**src/rtl/pov_digit_sequencer.sv**
```systemverilog
// Time-slot sequencer: drives a shared segment bus with one digit pattern per slot,
// blanking between digits and an extra gap after every group, restarting once per frame.
module pov_digit_sequencer #(
    parameter int N_DIGITS  = 6,
    parameter int SEG_W     = 7,
    parameter int ON_CYC    = 1,
    parameter int BLANK_CYC = 3,
    parameter int GROUP     = 2,
    parameter int GAP_CYC   = 20,
    parameter int FRAME_CYC = 900,
    parameter int CNT_W     = 16,
    localparam int IDX_W    = (N_DIGITS > 1) ? $clog2(N_DIGITS) : 1
) (
    input  logic                      clk,
    input  logic                      rst_n,
    input  logic                      en,
    input  logic                      sync,
    input  logic                      dir,
    input  logic [N_DIGITS*SEG_W-1:0] digits_in,
    output logic [SEG_W-1:0]          seg_out,
    output logic                      seg_valid,
    output logic [IDX_W-1:0]          digit_idx,
    output logic                      frame_start
);

    localparam int NEED_CYC = 1 + N_DIGITS * (ON_CYC + BLANK_CYC)
                            + ((N_DIGITS + GROUP - 1) / GROUP - 1) * GAP_CYC;
    localparam logic [CNT_W-1:0] LAST_C = CNT_W'(FRAME_CYC - 1);

    generate
        if (NEED_CYC > FRAME_CYC) begin : g_frame_too_short
            $error("pov_digit_sequencer: slot schedule needs %0d cycles, FRAME_CYC is %0d",
                   NEED_CYC, FRAME_CYC);
        end
        if (longint'(FRAME_CYC - 1) >= (longint'(1) << CNT_W)) begin : g_cnt_too_narrow
            $error("pov_digit_sequencer: CNT_W too small for FRAME_CYC");
        end
    endgenerate

    function automatic int slot_start(input int j);
        return 1 + j * (ON_CYC + BLANK_CYC) + (j / GROUP) * GAP_CYC;
    endfunction

    typedef enum logic {IDLE, RUN} state_t;

    state_t                    state_q, state_d;
    logic [CNT_W-1:0]          cnt_q, cnt_d;
    logic [N_DIGITS*SEG_W-1:0] shadow_q, shadow_d;
    logic                      dir_q, dir_d;
    logic [SEG_W-1:0]          seg_d;
    logic                      valid_d;
    logic [IDX_W-1:0]          idx_d;
    logic                      fs_d;
    logic                      restart;
    logic                      hit;
    logic [CNT_W-1:0]          s_lo;
    logic [SEG_W-1:0]          pat;
    logic [IDX_W-1:0]          phys;
    int                        pj;

    always_ff @(posedge clk or negedge rst_n) begin
        if (!rst_n) begin
            state_q     <= IDLE;
            cnt_q       <= '0;
            shadow_q    <= '0;
            dir_q       <= 1'b0;
            seg_out     <= '0;
            seg_valid   <= 1'b0;
            digit_idx   <= '0;
            frame_start <= 1'b0;
        end else begin
            state_q     <= state_d;
            cnt_q       <= cnt_d;
            shadow_q    <= shadow_d;
            dir_q       <= dir_d;
            seg_out     <= seg_d;
            seg_valid   <= valid_d;
            digit_idx   <= idx_d;
            frame_start <= fs_d;
        end
    end

    // Outputs are computed for the cycle the counter is about to enter, so they stay registered.
    always_comb begin
        state_d  = state_q;
        cnt_d    = cnt_q;
        shadow_d = shadow_q;
        dir_d    = dir_q;
        restart  = 1'b0;
        hit      = 1'b0;
        s_lo     = '0;
        pat      = '0;
        phys     = '0;
        pj       = 0;

        if (!en) begin
            state_d = IDLE;
            cnt_d   = '0;
        end else if (state_q == IDLE || sync || cnt_q == LAST_C) begin
            restart  = 1'b1;
            state_d  = RUN;
            cnt_d    = '0;
            shadow_d = digits_in;
            dir_d    = dir;
        end else begin
            cnt_d = cnt_q + 1'b1;
        end

        // Cycle 0 never falls in a slot, so the old dir/shadow are safe to use here.
        for (int j = 0; j < N_DIGITS; j++) begin
            s_lo = CNT_W'(slot_start(j));
            if (state_d == RUN && cnt_d >= s_lo && cnt_d < s_lo + CNT_W'(ON_CYC)) begin
                hit  = 1'b1;
                pj   = dir_q ? (N_DIGITS - 1 - j) : j;
                pat  = shadow_q[pj*SEG_W +: SEG_W];
                phys = IDX_W'(pj);
            end
        end

        seg_d   = hit ? pat : '0;
        valid_d = hit;
        fs_d    = restart;
        if (hit)                 idx_d = phys;
        else if (state_d == IDLE) idx_d = '0;
        else                     idx_d = digit_idx;
    end

endmodule

```
**config.mk**
```make
export PLATFORM = ihp-sg13g2
export DESIGN_NAME = pov_digit_sequencer
export DESIGN_NICKNAME = d
export VERILOG_FILES = /design/src/rtl/pov_digit_sequencer.sv
export SDC_FILE = /design/constraint.sdc
export NUM_CORES = 1
export LEC_CHECK = 0
export ABC_AREA = 1
export BUFFER_PORTS_ARGS = -buffer_cell sg13g2_buf_2
export CAP_MARGIN = 15
export CORE_ASPECT_RATIO = 0.6
export CORE_MARGIN = 20
export CORE_UTILIZATION = 52
export CTS_CLUSTER_DIAMETER = 80
export CTS_CLUSTER_SIZE = 5
export DETAILED_ROUTE_END_ITERATION = 12
export PLACE_DENSITY = 0.79
export SETUP_SLACK_MARGIN = 0.1
export SYNTH_ARGS = -nofsm -noshare
export SYNTH_HDL_FRONTEND = slang
export SYNTH_SLANG_ARGS = --single-unit
```
**constraint.sdc**
```tcl
create_clock -name clk -period 1.7 [get_ports clk]
set_input_delay 0.17 -clock clk [delete_from_list [all_inputs] [get_ports clk]]
set_output_delay 0.17 -clock clk [all_outputs]
set_load 0.005 [all_outputs]
```
### Word level (Yosys, flattened, before mapping)

Cells that the tools add are included.

| operators by class | value |
|---|---|
| $add $sub $neg | 1 |
| $mul | 6 |
| order comparisons | 12 |
| eq/ne operators | 2 |
| shift operators | 6 |
| mux-type cells | 33 |
| bitwise operators | 1 |
| reduce and logical (&&, ||, !) cells | 15 |

Operators by type and width:

| kind | number |
|---|---|
| indexed part select 42 x 7 -> 7 bit | 4 |
| indexed part select 42 x 6 -> 7 bit | 2 |
| two-way mux 7 bit | 7 |
| >= comparator 16 x 6 -> 1 bit, second input constant | 3 |
| less-than comparator 16 x 6 -> 1 bit, second input constant | 3 |
| two-way mux 3 bit | 12 |
| two-way mux 16 bit | 2 |
| multiplier 3 x 3 -> 6 bit, second input constant | 4 |
| adder 16 x 1 -> 16 bit, second input constant | 1 |
| equality test 16 x 10 -> 1 bit, second input constant | 1 |
| >= comparator 16 x 1 -> 1 bit, second input constant | 1 |
| >= comparator 16 x 3 -> 1 bit, second input constant | 1 |
| >= comparator 16 x 5 -> 1 bit, second input constant | 1 |
| less-than comparator 16 x 2 -> 1 bit, second input constant | 1 |
| less-than comparator 16 x 3 -> 1 bit, second input constant | 1 |
| less-than comparator 16 x 5 -> 1 bit, second input constant | 1 |
| logical AND 1 bit | 12 |
| two-way mux 1 bit | 12 |
| multiplier 2 x 3 -> 5 bit, second input constant | 2 |
| logical OR 1 bit | 2 |
| != test 2 x 1 -> 1 bit, second input constant | 1 |
| AND reduction 2 bit | 1 |
| NOT 1 bit | 1 |

| word-level totals | value |
|---|---|
| register bits | 72 |
| output and inout port bits | 12 |
| word-level logic and storage cells | 84 |

### Depth between registers and ports, before layout

Gate-level depths: netlist of run 1.

| depth | value |
|---|---|
| word-level depth | 15 |
| gate-level depth with buffers | 24 |
| depth with buffers taken out | 24 |

### Least setup slack after synthesis of run 1

OpenSTA, ideal clock, no wires.

| path | value |
|---|---|
| path kind | flip-flop to flip-flop |
| start | register cnt_q[0] |
| end | register seg_out[0] |
| library setup time | 0.120 ns |
| data arrival time | 1.703 ns |
| path slack | -0.123 ns |
| cell stages (with the launch flop) | 18 |
| path buffers | 1 |
| clock period less this slack | 1.823 ns |
| path through | dfrbpq_1 nand2_2 nor3_2 nand4_1 nor3_2 nand3_1 nor3_2 nor2_1 nand2b_1 nand2_1 nor2_2 nand2_2 nor2b_2 nand2_2 o21ai_1 buf_8 nand2_2 nand3_1 |

| between the ends | value |
|---|---|
| cells in the longest elaborated chain, start to end | 14 |
| elaborated cells between the ends (all ways) | 44 |
| those cells by class | add/sub (1); order compare (12); eq/ne (1); mux (17); reduce/logical (13) |

Ends and longest elaborated chain:

| item | line | text |
|---|---|---|
| start: declaration | 47 | `logic [CNT_W-1:0] cnt_q, cnt_d;` |
| start signal: assignment | 73 | `cnt_q <= cnt_d;` |
| parallel branches: the longest is 13 deep, another holds adder 16 x 1 -> 16 bit | -- |  |
| two-way mux 7 bit (*) | 120 | `seg_d = hit ? pat : '0;` |
| via seg_d[0] | 50 | `logic [SEG_W-1:0] seg_d;` |
| end signal: assignment | 76 | `seg_out <= seg_d;` |
| end: declaration | 20 | `output logic [SEG_W-1:0] seg_out,` |

Mark *: on every way through the listed nets, which the timed path passes.
A chain may end at the register's enable or synchronous reset.

### Final worst setup path of run 1

| path | value |
|---|---|
| start | register cnt_q[1] |
| end | register seg_out[5] |

| between the ends | value |
|---|---|
| cells in the longest elaborated chain, start to end | 14 |
| elaborated cells between the ends (all ways) | 44 |
| those cells by class | add/sub (1); order compare (12); eq/ne (1); mux (17); reduce/logical (13) |

Ends and longest elaborated chain:

| item | line | text |
|---|---|---|
| parallel branches: the longest is 2 deep, another holds adder 16 x 1 -> 16 bit | -- |  |
| two-way mux 16 bit (*) | 99 | `end else if (state_q == IDLE \|\| sync \|\| cnt_q == LAST_C) begin` |
| two-way mux 16 bit (*) | 96 | `if (!en) begin` |
| via cnt_d[14] | 47 |  |
| >= comparator 16 x 1 -> 1 bit | 112 | `if (state_d == RUN && cnt_d >= s_lo && cnt_d < s_lo + CNT_W'(ON_CYC)) begin` |
| logical AND 1 bit (2 in a row) | 112 |  |
| two-way mux 7 bit / two-way mux 1 bit (equally long branches) (6 in a row) | 112 |  |
| two-way mux 7 bit (*) | 120 |  |
| via seg_d[5] | 50 |  |

Marked as above.

==> qor.yml, run 1 <==
end_kind: "flop"
start_util: 0.5539
intPower_mw: 4.094
crit_path_start_kind: "flop"
grt_pass1_wl_um: 23460
cap_violations: 0
worstSetupPathType: "flop to flop"
syn2layout_area_growth_pct: 36.87
dieArea_sq_um: 24040
use_metal2: 0.2075
p_leak_nw: 259.8
grt_pass1_vias: 3638
via_count: 3566
detail-route-antenna-nets: 0
coreArea_sq_um: 12210
critical_path_required_ns: 1.86
fp-row-count: 22
fin_skew_ns: 0.005854
nWellTaps: 0
overflow: 0
die_width_um: 187.3
clock_power_share: 0.416
fmax_mhz: 498.0
cts_made_buffers: 17
clkSinkCount: 72
post-route-period-util: 1.181
fin_nets: 672
tightestPinTransition_ns: 0.2404
place_ws_ns: -0.3810
seq_power_share: 0.507
nFillCells: 521
drive_gt1_frac: 0.2696
yosysWarningCount: 1
wl_per_cell_um: 23.89
gp_congestion: 0.5327
die_y_um: 128.4
grt.busiest_layer: "Metal2"
clk_pin_slew_ns: 0.03
dr.pass1.iters: 4
antenna_found_initial: 0
slew_headroom: 0.9041
hold_slack_ns: 0.05984
swShare: 0.1750
hold_class: "primary input to flop"
drtIter0Drc: 177
grt.metal3_usage: 0.1492
hold_viol: 0
grt_max_degree: 17
via_per_inst: 5.589
cts-htree-levels: 4
path_max_fanout: 7
powerDensity_nw_per_um2: 535.9
vdd_drop_max_v: 0.01070
use_metal4: 0.0009769
netSwitchingPower_uw: 868.3
violations: "max-fanout violations, negative setup slack"
synth.distinct_cells: 24
syn_avg_cell_area_sq_um: 15.55
syn_nets: 482
combinationalPowerShare: 0.077
setup_viol: 11
hold_buffers: 0
clk_latency_ns: 0.29
syn_area_sq_um: 6766
wl_um: 15240
grt.total_usage: 0.08739
hpwl_um: 11540
layout_min_cycle_time_ns: 2.008
outcome: "complete, but fails checks"
drv_fanout: 1
slew_viol_final: 0
port_buffers: 58
io_pins: 59
arrival_ns: 2.17
cts_tree: "done"
rsz0062_at_grt: "true"
clk_path_buf_depth: 2
syn_inst: 435
n_antenna_cell: 0
synth-seq-area-share: 0.5213
finalWorstSetupSlack_ns: -0.3082
ys_seq_elements: 72
cts_root_buf: "buf_8"
drcViolationCount: 0
## cell usage in the layout (no fill, tap or decap), types with 3 or more instances in the layout
cell type / n
buf_8: 5
nor2b_2: 8
nand3_1: 28
a21oi_1: 23
nor3_1: 5
nand2_2: 36
buf_16: 16
nand2b_1: 5
nor2_2: 16
dfrbpq_1: 69
dfrbpq_2: 3
buf_1: 118
nand4_1: 6
nand2_1: 53
nor3_2: 13
buf_2: 70
nor2b_1: 6
inv_1: 41
nor2_1: 54
inv_2: 3
o21ai_1: 26
mux2_1: 28
## layer usage
metal	routed length [um]	up-vias	part of all wire
Metal5	4	-	0.00026
Metal4	420	2	0.028
Metal3	7239	89	0.47
Metal2	7579	1601	0.50
Metal1	-	1874	-
## worst max-delay path: stages (launching register included)
cell and delay [ns]:
dfrbpq_2 0.19, nand2_2 0.06, nor3_2 0.10, nand4_1 0.17, nor3_2 0.12, nand3_1 0.11
buf_1 0.09, nor3_2 0.12, buf_1 0.12, nor2_2 0.04, nor2_2 0.08, nor2_2 0.06
nand2_2 0.06, buf_1 0.09, nor2b_2 0.06, buf_2 0.10, nand2_2 0.04, nand2_2 0.07
nor3_2 0.10, nand3_1 0.09
## cell families (layout without fill, tap and decap cells)
group / after synthesis / count (layout) / share of synthesized area
muxes: 28 / 28 / 0.07509
DFF: 72 / 72 / 0.5213
AOI/OAI and AO/OA: 49 / 49 / 0.06570
buffers and inverters: 52 / 255 / 0.04934
and+or+nand+nor: 234 / 234 / 0.2885
## state kept, by name, summed over array words and instances (netlist names)
signal       cells
shadow_q        42
cnt_q           16
seg_out          7
digit_idx        3
dir_q            1
frame_start      1
seg_valid        1
state_q          1
## cell usage after synthesis
master,n,share of area
nor2b_1,10,0.013
a21oi_1,23,0.031
inv_2,2,0.0021
nand2b_1,5,0.0067
nand4_1,6,0.0097
nand2_1,77,0.083
buf_2,2,0.0027
and4_1,1,0.0021
nand3_1,28,0.038
mux2_1,28,0.075
nor2_1,68,0.073
o21ai_1,26,0.035
dfrbpq_1,72,0.52
and3_1,1,0.0019
inv_1,35,0.028
buf_1,12,0.013
nor3_1,14,0.019
nand2_2,12,0.019
or3_1,1,0.0019
buf_8,1,0.0035
and2_1,1,0.0013
nor2_2,2,0.0032
nor3_2,4,0.0097
nor2b_2,4,0.0075
## worst paths after layout
| path | from | end | slack, ns | cells after the start |
|---|---|---|---|---|
| max in group asynchronous | rst_n | seg_valid | 1.05 | 3 |
| worst min register to register | shadow_q[19] | shadow_q[19] | 0.31 | 2 |
| worst max register to register | cnt_q[1] | seg_out[5] | -0.31 | 19 |
| worst max-delay path | cnt_q[1] | seg_out[5] | -0.31 | 19 |
| min in group asynchronous | rst_n | shadow_q[2] | 0.11 | 1 |
| worst min-delay path | digits_in[2] | shadow_q[2] | 0.06 | 3 |
## power by group through the flow
stage / Combinational (mW) / Sequential (mW) / Clock [mW]
floorplan: 0.208 / 2.51 / 0
global placement: 0.348 / 2.53 / 0
detailed placement: 0.363 / 2.53 / 0
CTS: 0.379 / 2.52 / 2.09
global route: 0.425 / 2.53 / 2.15
finish: 0.383 / 2.52 / 2.06
## repair_timing
item,in CTS,in global routing
resized for setup,50,14
endpoints found under the hold margin,0,0
endpoints found under the setup margin,11,12
setup buffers,13,6
gates cloned,0,0
pin swaps,25,12
## metrics by stage
stage                     power (mW)  std cells    util  setup TNS (ns)  instance area, sq um
after floorplan                2.719        435       -          -1.054                  6770
after global placement         2.876        587  0.6557          -2.896                  8009
after detailed placement       2.896        587  0.6557          -3.464                  8009
after CTS                      4.983        632  0.7503          -2.365                  9165
after global routing           5.104        638  0.7582          -5.055                  9261
final                          4.963        638  0.7582          -3.098                  9261
## final cells by class
class	count	area (sq um)	area share
clock buffer	24	800.2	0.08640
timing repair buffer	186	1550	0.1673
inverter	37	212.3	0.02292
multi-input combinational	311	3123	0.3372
sequential	72	3533	0.3815
clock inverter	8	43.55	0.004702
(Power assumes the default switching activity.)
==> inputs of run 2 (changes only) <==
- PLACE_DENSITY: 0.79 -> unset
- PLACE_DENSITY_LB_ADDON: unset -> 0.08
- SLEW_MARGIN: unset -> 5
==> run 2 against run 1 <==
Compared with the run above: the flow still finishes with violations (max-fanout violations, negative setup slack); count of clock-buffer cells in the layout unchanged; clock power barely moved; first-iteration DRC count down 35%; critical path depth fell by 1; maximum frequency is 7.3% lower; worst hold slack worse by 0.0067 ns; routed wire length barely moved; clock skew decreased by 0.0023 ns; sequential share of layout area increased by 0.39 points; largest cell class unchanged.
==> qor.yml, run 2 (same netlist as run 1, synthesis figures left out) <==
grt.total_usage: 0.08726  # -0.0001234
slew_headroom: 0.8883  # -0.01584
overflow: 0  # unchanged
drcViolationCount: 0  # unchanged
post_dp_cell_area_sq_um: 8007  # about the same
worst_r2r_path_depth: 18  # -1
final_cells: 645  # +1.1%
hold_slack_ns: 0.05313  # -0.006713 ns
port_buffers: 58  # unchanged
tightestPinTransition_ns: 0.2802  # +0.03973 ns
critical_path_required_ns: 1.87  # about the same
fp-row-count: 22  # unchanged
regArea_sq_um: 3533  # unchanged
cts_made_buffers: 17  # unchanged
nFillCells: 533  # +2.3%
gp_congestion: 0.5183  # -2.7%
clk_latency_ns: 0.29  # about the same
coreArea_sq_um: 12210  # unchanged
post-route-period-util: 1.274  # +0.09285
fin_skew_ns: 0.003552  # -0.002302 ns
die_width_um: 187.3  # unchanged
slew_viol_final: 0  # unchanged
io_pins: 59  # unchanged
die_y_um: 128.4  # unchanged
clkSinkCount: 72  # unchanged
final_common_cell: "buf_1"
hold_buffers: 0  # unchanged
rsz0062_at_grt: "true"
drtIter0Drc: 115  # -35%
layout_min_cycle_time_ns: 2.166  # +0.1578 ns
drv_fanout: 1  # unchanged
clk_path_buf_depth: 2  # unchanged
start_util: 0.5539  # unchanged
outcome: "complete, but fails checks"
violations: "max-fanout violations, negative setup slack"
layout_common_cells: "119 x buf_1, 77 x buf_2, 69 x nand2_1, 69 x dfrbpq_1, 59 x nor2_1"
path_max_fanout: 4  # -3
nWellTaps: 0  # unchanged
stdcell_area_sq_um: 9168  # -1.0%
place_inst: 590  # +0.51%
antenna_found_initial: 0  # unchanged
powerDensity_nw_per_um2: 542.1  # +1.1%
clk_pin_slew_ns: 0.03  # about the same
top_regs: "shadow_q: 42 flops, cnt_q: 16 flops, seg_out: 7 flops"
via_count: 3562  # -0.11%
hold_viol: 0  # unchanged
arrival_ns: 2.34  # +0.17 ns
multiInputGateArea_sq_um: 3005  # -3.8%
largest_reg_flops: 42  # unchanged
dr.pass1.iters: 4  # unchanged
detail-route-antenna-nets: 0  # unchanged
fmax_mhz: 461.7  # -7.3%
grt_pass1_vias: 3695  # +1.6%
wl_per_cell_um: 23.66  # -0.99%
cts_tree: "done"
vdd_drop_max_v: 0.01277  # +19%
wl_um: 15260  # about the same
fin_nets: 679  # +1.0%
grt_max_degree: 17  # unchanged
hold_class: "primary input to flop"
grt_pass1_wl_um: 23510  # +0.22%
p_leak_nw: 261.4  # +0.61%
end_kind: "flop"
crit_path_start_kind: "flop"
hold_depth: 3  # unchanged
syn2layout_area_growth_pct: 35.51
hpwl_um: 11700  # +1.4%
worstSetupPathType: "flop to flop"
setup_viol: 12  # +1
dieArea_sq_um: 24040  # unchanged
n_antenna_cell: 0  # unchanged
drive_gt1_frac: 0.2326  # -0.03703
finalWorstSetupSlack_ns: -0.4661  # -0.1578 ns
cap_violations: 0  # unchanged
via_per_inst: 5.522  # -1.2%
top_register: "shadow_q"
cts_root_buf: "buf_8"
cts-htree-levels: 4  # unchanged
power.total_mw: 4.970  # +0.14%
run 2: area by class of cell:
| type | instances | share of cell area |
|---|---|---|
| inverter | 37 | 0.02276 |
| sequential | 72 | 0.3853 |
| multi-input combinational | 311 | 0.3277 |
| timing repair buffer | 193 | 0.1722 |
| clock inverter | 8 | 0.004750 |
| clock buffer | 24 | 0.08727 |
run 2: final timing paths:
path	from	endpoint	slack, ns
min reg2reg	digit_idx[2]	digit_idx[2]	0.30
max in group asynchronous	rst_n	shadow_q[2]	1.07
min	digits_in[23]	shadow_q[23]	0.05
max reg2reg	cnt_q[0]	digit_idx[1]	-0.47
max	cnt_q[0]	digit_idx[1]	-0.47
min in group asynchronous	rst_n	shadow_q[4]	0.07
run 2: metal layers:
layer   track usage  wire (um)  vias up
Metal1            -          -     1884
Metal2       0.1923       6960     1582
Metal3       0.1602       7851       96
Metal4    0.0003908        446        0
Metal5            0          0        -
run 2: repair_timing:
item | CTS | global route
pin swaps | 7 | 23
gates resized for setup | 16 | 23
setup buffers | 13 | 10
setup endpoints to repair | 12 | 13
run 2: through the flow:
step / utilization / setup TNS [ns] / setup WS, ns
floorplan: - / -1.054 / -0.1161
global placement: 0.6555 / -3.106 / -0.3085
detailed placement: 0.6555 / -3.809 / -0.4033
CTS: 0.7375 / -3.572 / -0.3192
global route: 0.7506 / -7.602 / -0.6541
finish: 0.7506 / -5.267 / -0.4661
run 2: worst max-delay path: stages (launching register included):
cell and delay (ns):
dfrbpq_2 0.19, nand2_2 0.07, nor3_2 0.14, nand4_1 0.21
nor3_2 0.16, nand3_1 0.15, nor3_2 0.16, buf_1 0.11
nand3_1 0.07, nand3_1 0.06, buf_4 0.11, buf_1 0.09
nand4_1 0.15, buf_2 0.13, buf_8 0.08, nand2_2 0.04
nor2b_2 0.04, nand4_1 0.05, nand2_1 0.06
run 2: where the power goes:
| part | internal [mW] | switching, mW |
|---|---|---|
| clock network | 1.47 | 0.613 |
| registers | 2.45 | 0.0598 |
| logic | 0.171 | 0.205 |
| total | 4.09 | 0.878 |
==> inputs of run 3 (changes only) <==
- ABC_AREA: 1 -> unset
- BUFFER_PORTS_ARGS: -buffer_cell sg13g2_buf_2 -> -buffer_cell sg13g2_buf_4
- CORE_UTILIZATION: 52 -> 51
- CTS_CLUSTER_SIZE: 5 -> unset
==> run 3 against run 2 <==
Compared with the run above: the flow finishes with violations (max-fanout violations); power decreased by 2.8%; area after synthesis down 4.5%; sequential power hardly changed; maximum frequency grew 50%; routed wire length is 19% lower; setup slack improved by 0.72 ns; non-clock buffer count shrank 92; critical path depth decreased by 10; first-iteration DRC count unchanged; synthesized cell count shrank 24%; worst hold slack improved by 0.011 ns; critical endpoint is now shadow_q[23]; highest routed layer is now Metal5.
==> qor.yml, run 3 <==
cap_violations: 0  # unchanged
p_leak_nw: 306.8  # +17%
dr.pass1.iters: 4  # unchanged
coreArea_sq_um: 12050  # -1.3%
critical_path_required_ns: 1.87  # about the same
drcViolationCount: 0  # unchanged
tightestPinTransition_ns: 0.3403  # +0.06010 ns
clock_power_share: 0.413  # -0.005
drv_fanout: 1  # unchanged
via_per_inst: 6.466  # +17%
clk_pin_slew_ns: 0.03  # about the same
stdcell_area_sq_um: 8257  # -9.9%
fin_nets: 477  # -30%
slew_headroom: 0.8643  # -0.02397
synth.distinct_cells: 30  # +25%
synth-seq-area-share: 0.5456  # +0.02431
nWellTaps: 0  # unchanged
hold_class: "primary input to flop"
path_max_fanout: 8  # +4
post-route-period-util: 0.8511  # -0.4231
post_dp_cell_area_sq_um: 7434  # -7.2%
cts_made_buffers: 17  # unchanged
fp-row-count: 22  # unchanged
clk_path_buf_depth: 2  # unchanged
rsz0062_at_grt: "false"
detail-route-antenna-nets: 0  # unchanged
fin_skew_ns: 0.01373  # +0.01018 ns
layout_min_cycle_time_ns: 1.447  # -0.7193 ns
outcome: "complete, but fails checks"
clk_latency_ns: 0.30  # about the same
intPower_mw: 4.057  # -0.83%
wl_um: 12380  # -19%
postCtsResizedCells: 0  # -16
ys_seq_elements: 72  # unchanged
synth_top_area_frac: 0.5456  # +0.02431
syn_nets: 377  # -22%
hpwl_um: 9762  # -17%
crit_slowest_cell: "dfrbpq_1"
n_antenna_cell: 0  # unchanged
drive_gt1_frac: 0.1881  # -0.04448
start_util: 0.5363  # -0.01765
path_cells: "or2_1 > nor2_1 > nand4_1 > nand2_1 > nand2_1 > buf_4 > buf_1 > mux2_1"
seq_power_share: 0.520  # +0.014
syn_inst: 330  # -24%
violations: "max-fanout violations"
fmax_mhz: 691.2  # +50%
worst_path_most_repeated_cell: "nand2_1"
setup_viol: 0  # -12
grt_pass1_vias: 2971  # -20%
grt.total_usage: 0.07427  # -0.01300
overflow: 0  # unchanged
final_common_cell: "dfrbpq_1"
cts-htree-levels: 4  # unchanged
syn2layout_area_growth_pct: 27.73
end_kind: "flop"
worstSetupPathType: "flop to flop"
syn_area_sq_um: 6465  # -4.5%
die_y_um: 127.2  # -0.89%
synth.top_cells.by_count: "72 x dfrbpq_1, 48 x mux2_1, 25 x nor2_1"
yosys-top-cells-area: "dfrbpq_1 55%, mux2_1 13%, a21oi_1 3.1%, nor2_1 2.8%, nand4_1 2.5%"
port_buffers: 58  # unchanged
gp_congestion: 0.5068  # -2.2%
io_pins: 59  # unchanged
top_regs: "shadow_q: 42 flops, cnt_q: 16 flops, seg_out: 7 flops"
setup_tns_ns: 0  # +5.267 ns
grt_pass1_wl_um: 19430  # -17%
cts_tree: "done"
post-synth-top-count-cell: "dfrbpq_1"
dieArea_sq_um: 23580  # -1.9%
syn_avg_cell_area_sq_um: 19.59  # +26%
antenna_found_initial: 0  # unchanged
synth_top_area_cell: "dfrbpq_1"
slew_viol_final: 0  # unchanged
grt_max_degree: 17  # unchanged
vdd_drop_max_v: 0.04764  # +270%
via_count: 2819  # -21%
arrival_ns: 1.62  # -0.72 ns
netSwitchingPower_uw: 770.9  # -12%
combinationalPowerShare: 0.066  # -0.010
cts_root_buf: "buf_8"
wl_per_cell_um: 28.38  # +20%
largest_reg_flops: 42  # unchanged
yosysWarningCount: 1  # unchanged
crit_path_start_kind: "flop"
drtIter0Drc: 115  # unchanged
top_register: "shadow_q"
powerDensity_nw_per_um2: 584.8  # +7.9%
ys.flop_type: "dfrbpq_1"
hold_viol: 0  # unchanged
layout_common_cells: "72 x dfrbpq_1, 59 x buf_4, 48 x mux2_1, 38 x buf_1, 25 x nor2_1"
die_width_um: 185.4  # -1.0%
swShare: 0.1597  # -0.01704
slowest_delay_ns: 0.23  # +0.02 ns
clkSinkCount: 72  # unchanged
## run 3: stage by stage
step                      hold slack (ns)  std cells  utilization  setup slack, ns  power (mW)
final                             0.06447        436       0.6850           0.2532       4.828
after global routing              0.03720        436       0.6850           0.1218       4.950
after CTS                         0.04998        434       0.6838           0.2106       4.851
after detailed placement           0.2972        408       0.6166           0.2089       2.849
after global placement             0.2965        408       0.6166           0.2605       2.841
after floorplan                    0.2022        330            -           0.4853       2.682
## run 3: layout make-up
cell class                      count  area (sq um)
Inverter                            6         32.66
Clock inverter                      8         43.55
Sequential cell                    72          3527
Multi-Input combinational cell    232          2729
Timing Repair Buffer              101          1176
Fill cell                         536          3798
Clock buffer                       17         749.3
## run 3: logic make-up after synthesis
logic type / Yosys count / share of synthesized area
buf+inv: 26 / 0.03228
flops: 72 / 0.5456
compound gates: 50 / 0.08388
xor+xnor: 16 / 0.03593
simple gates: 117 / 0.1645
mux: 49 / 0.1378
## run 3: what timing repair did
item,4_1_cts,5_1_grt
hold buffers,1,0
endpoints found under the hold margin,1,0
setup buffers,0,2
setup endpoints to repair,0,6
## run 3: layer usage
metal	track usage	wire length [um]	vias up	part of all wire
Metal5	0	18	-	0.0015
Metal4	0	183	2	0.015
Metal2	0.1611	5624	1310	0.45
Metal3	0.1381	6548	49	0.53
Metal1	-	-	1458	-
## run 3: power by group through the flow
stage                     logic, mW  clock network [mW]  registers (mW)
after floorplan               0.180                   0            2.50
after CTS                     0.321                2.02            2.51
after global routing          0.348                2.08            2.52
after detailed placement      0.318                   0            2.53
final                         0.320                2.00            2.51
after global placement        0.312                   0            2.53
## run 3: path summary, 6_finish.rpt
path / start / end / slack [ns] / cells past startpoint
max: cnt_q[4] / shadow_q[23] / 0.25 / 8
min: digits_in[15] / shadow_q[15] / 0.06 / 2
min reg2reg: digit_idx[0] / digit_idx[0] / 0.31 / 2
max in group asynchronous: rst_n / shadow_q[24] / 1.11 / 4
max reg2reg: cnt_q[4] / shadow_q[23] / 0.25 / 8
min in group asynchronous: rst_n / shadow_q[3] / 0.21 / 2
## run 3: critical path, delay by kind of cell, from the launching register on
kind                   cells  cell delay [ns]
DFF                        1             0.23
buffers and inverters      2             0.28
muxes                      1             0.16
and+or+nand+nor            5             0.67
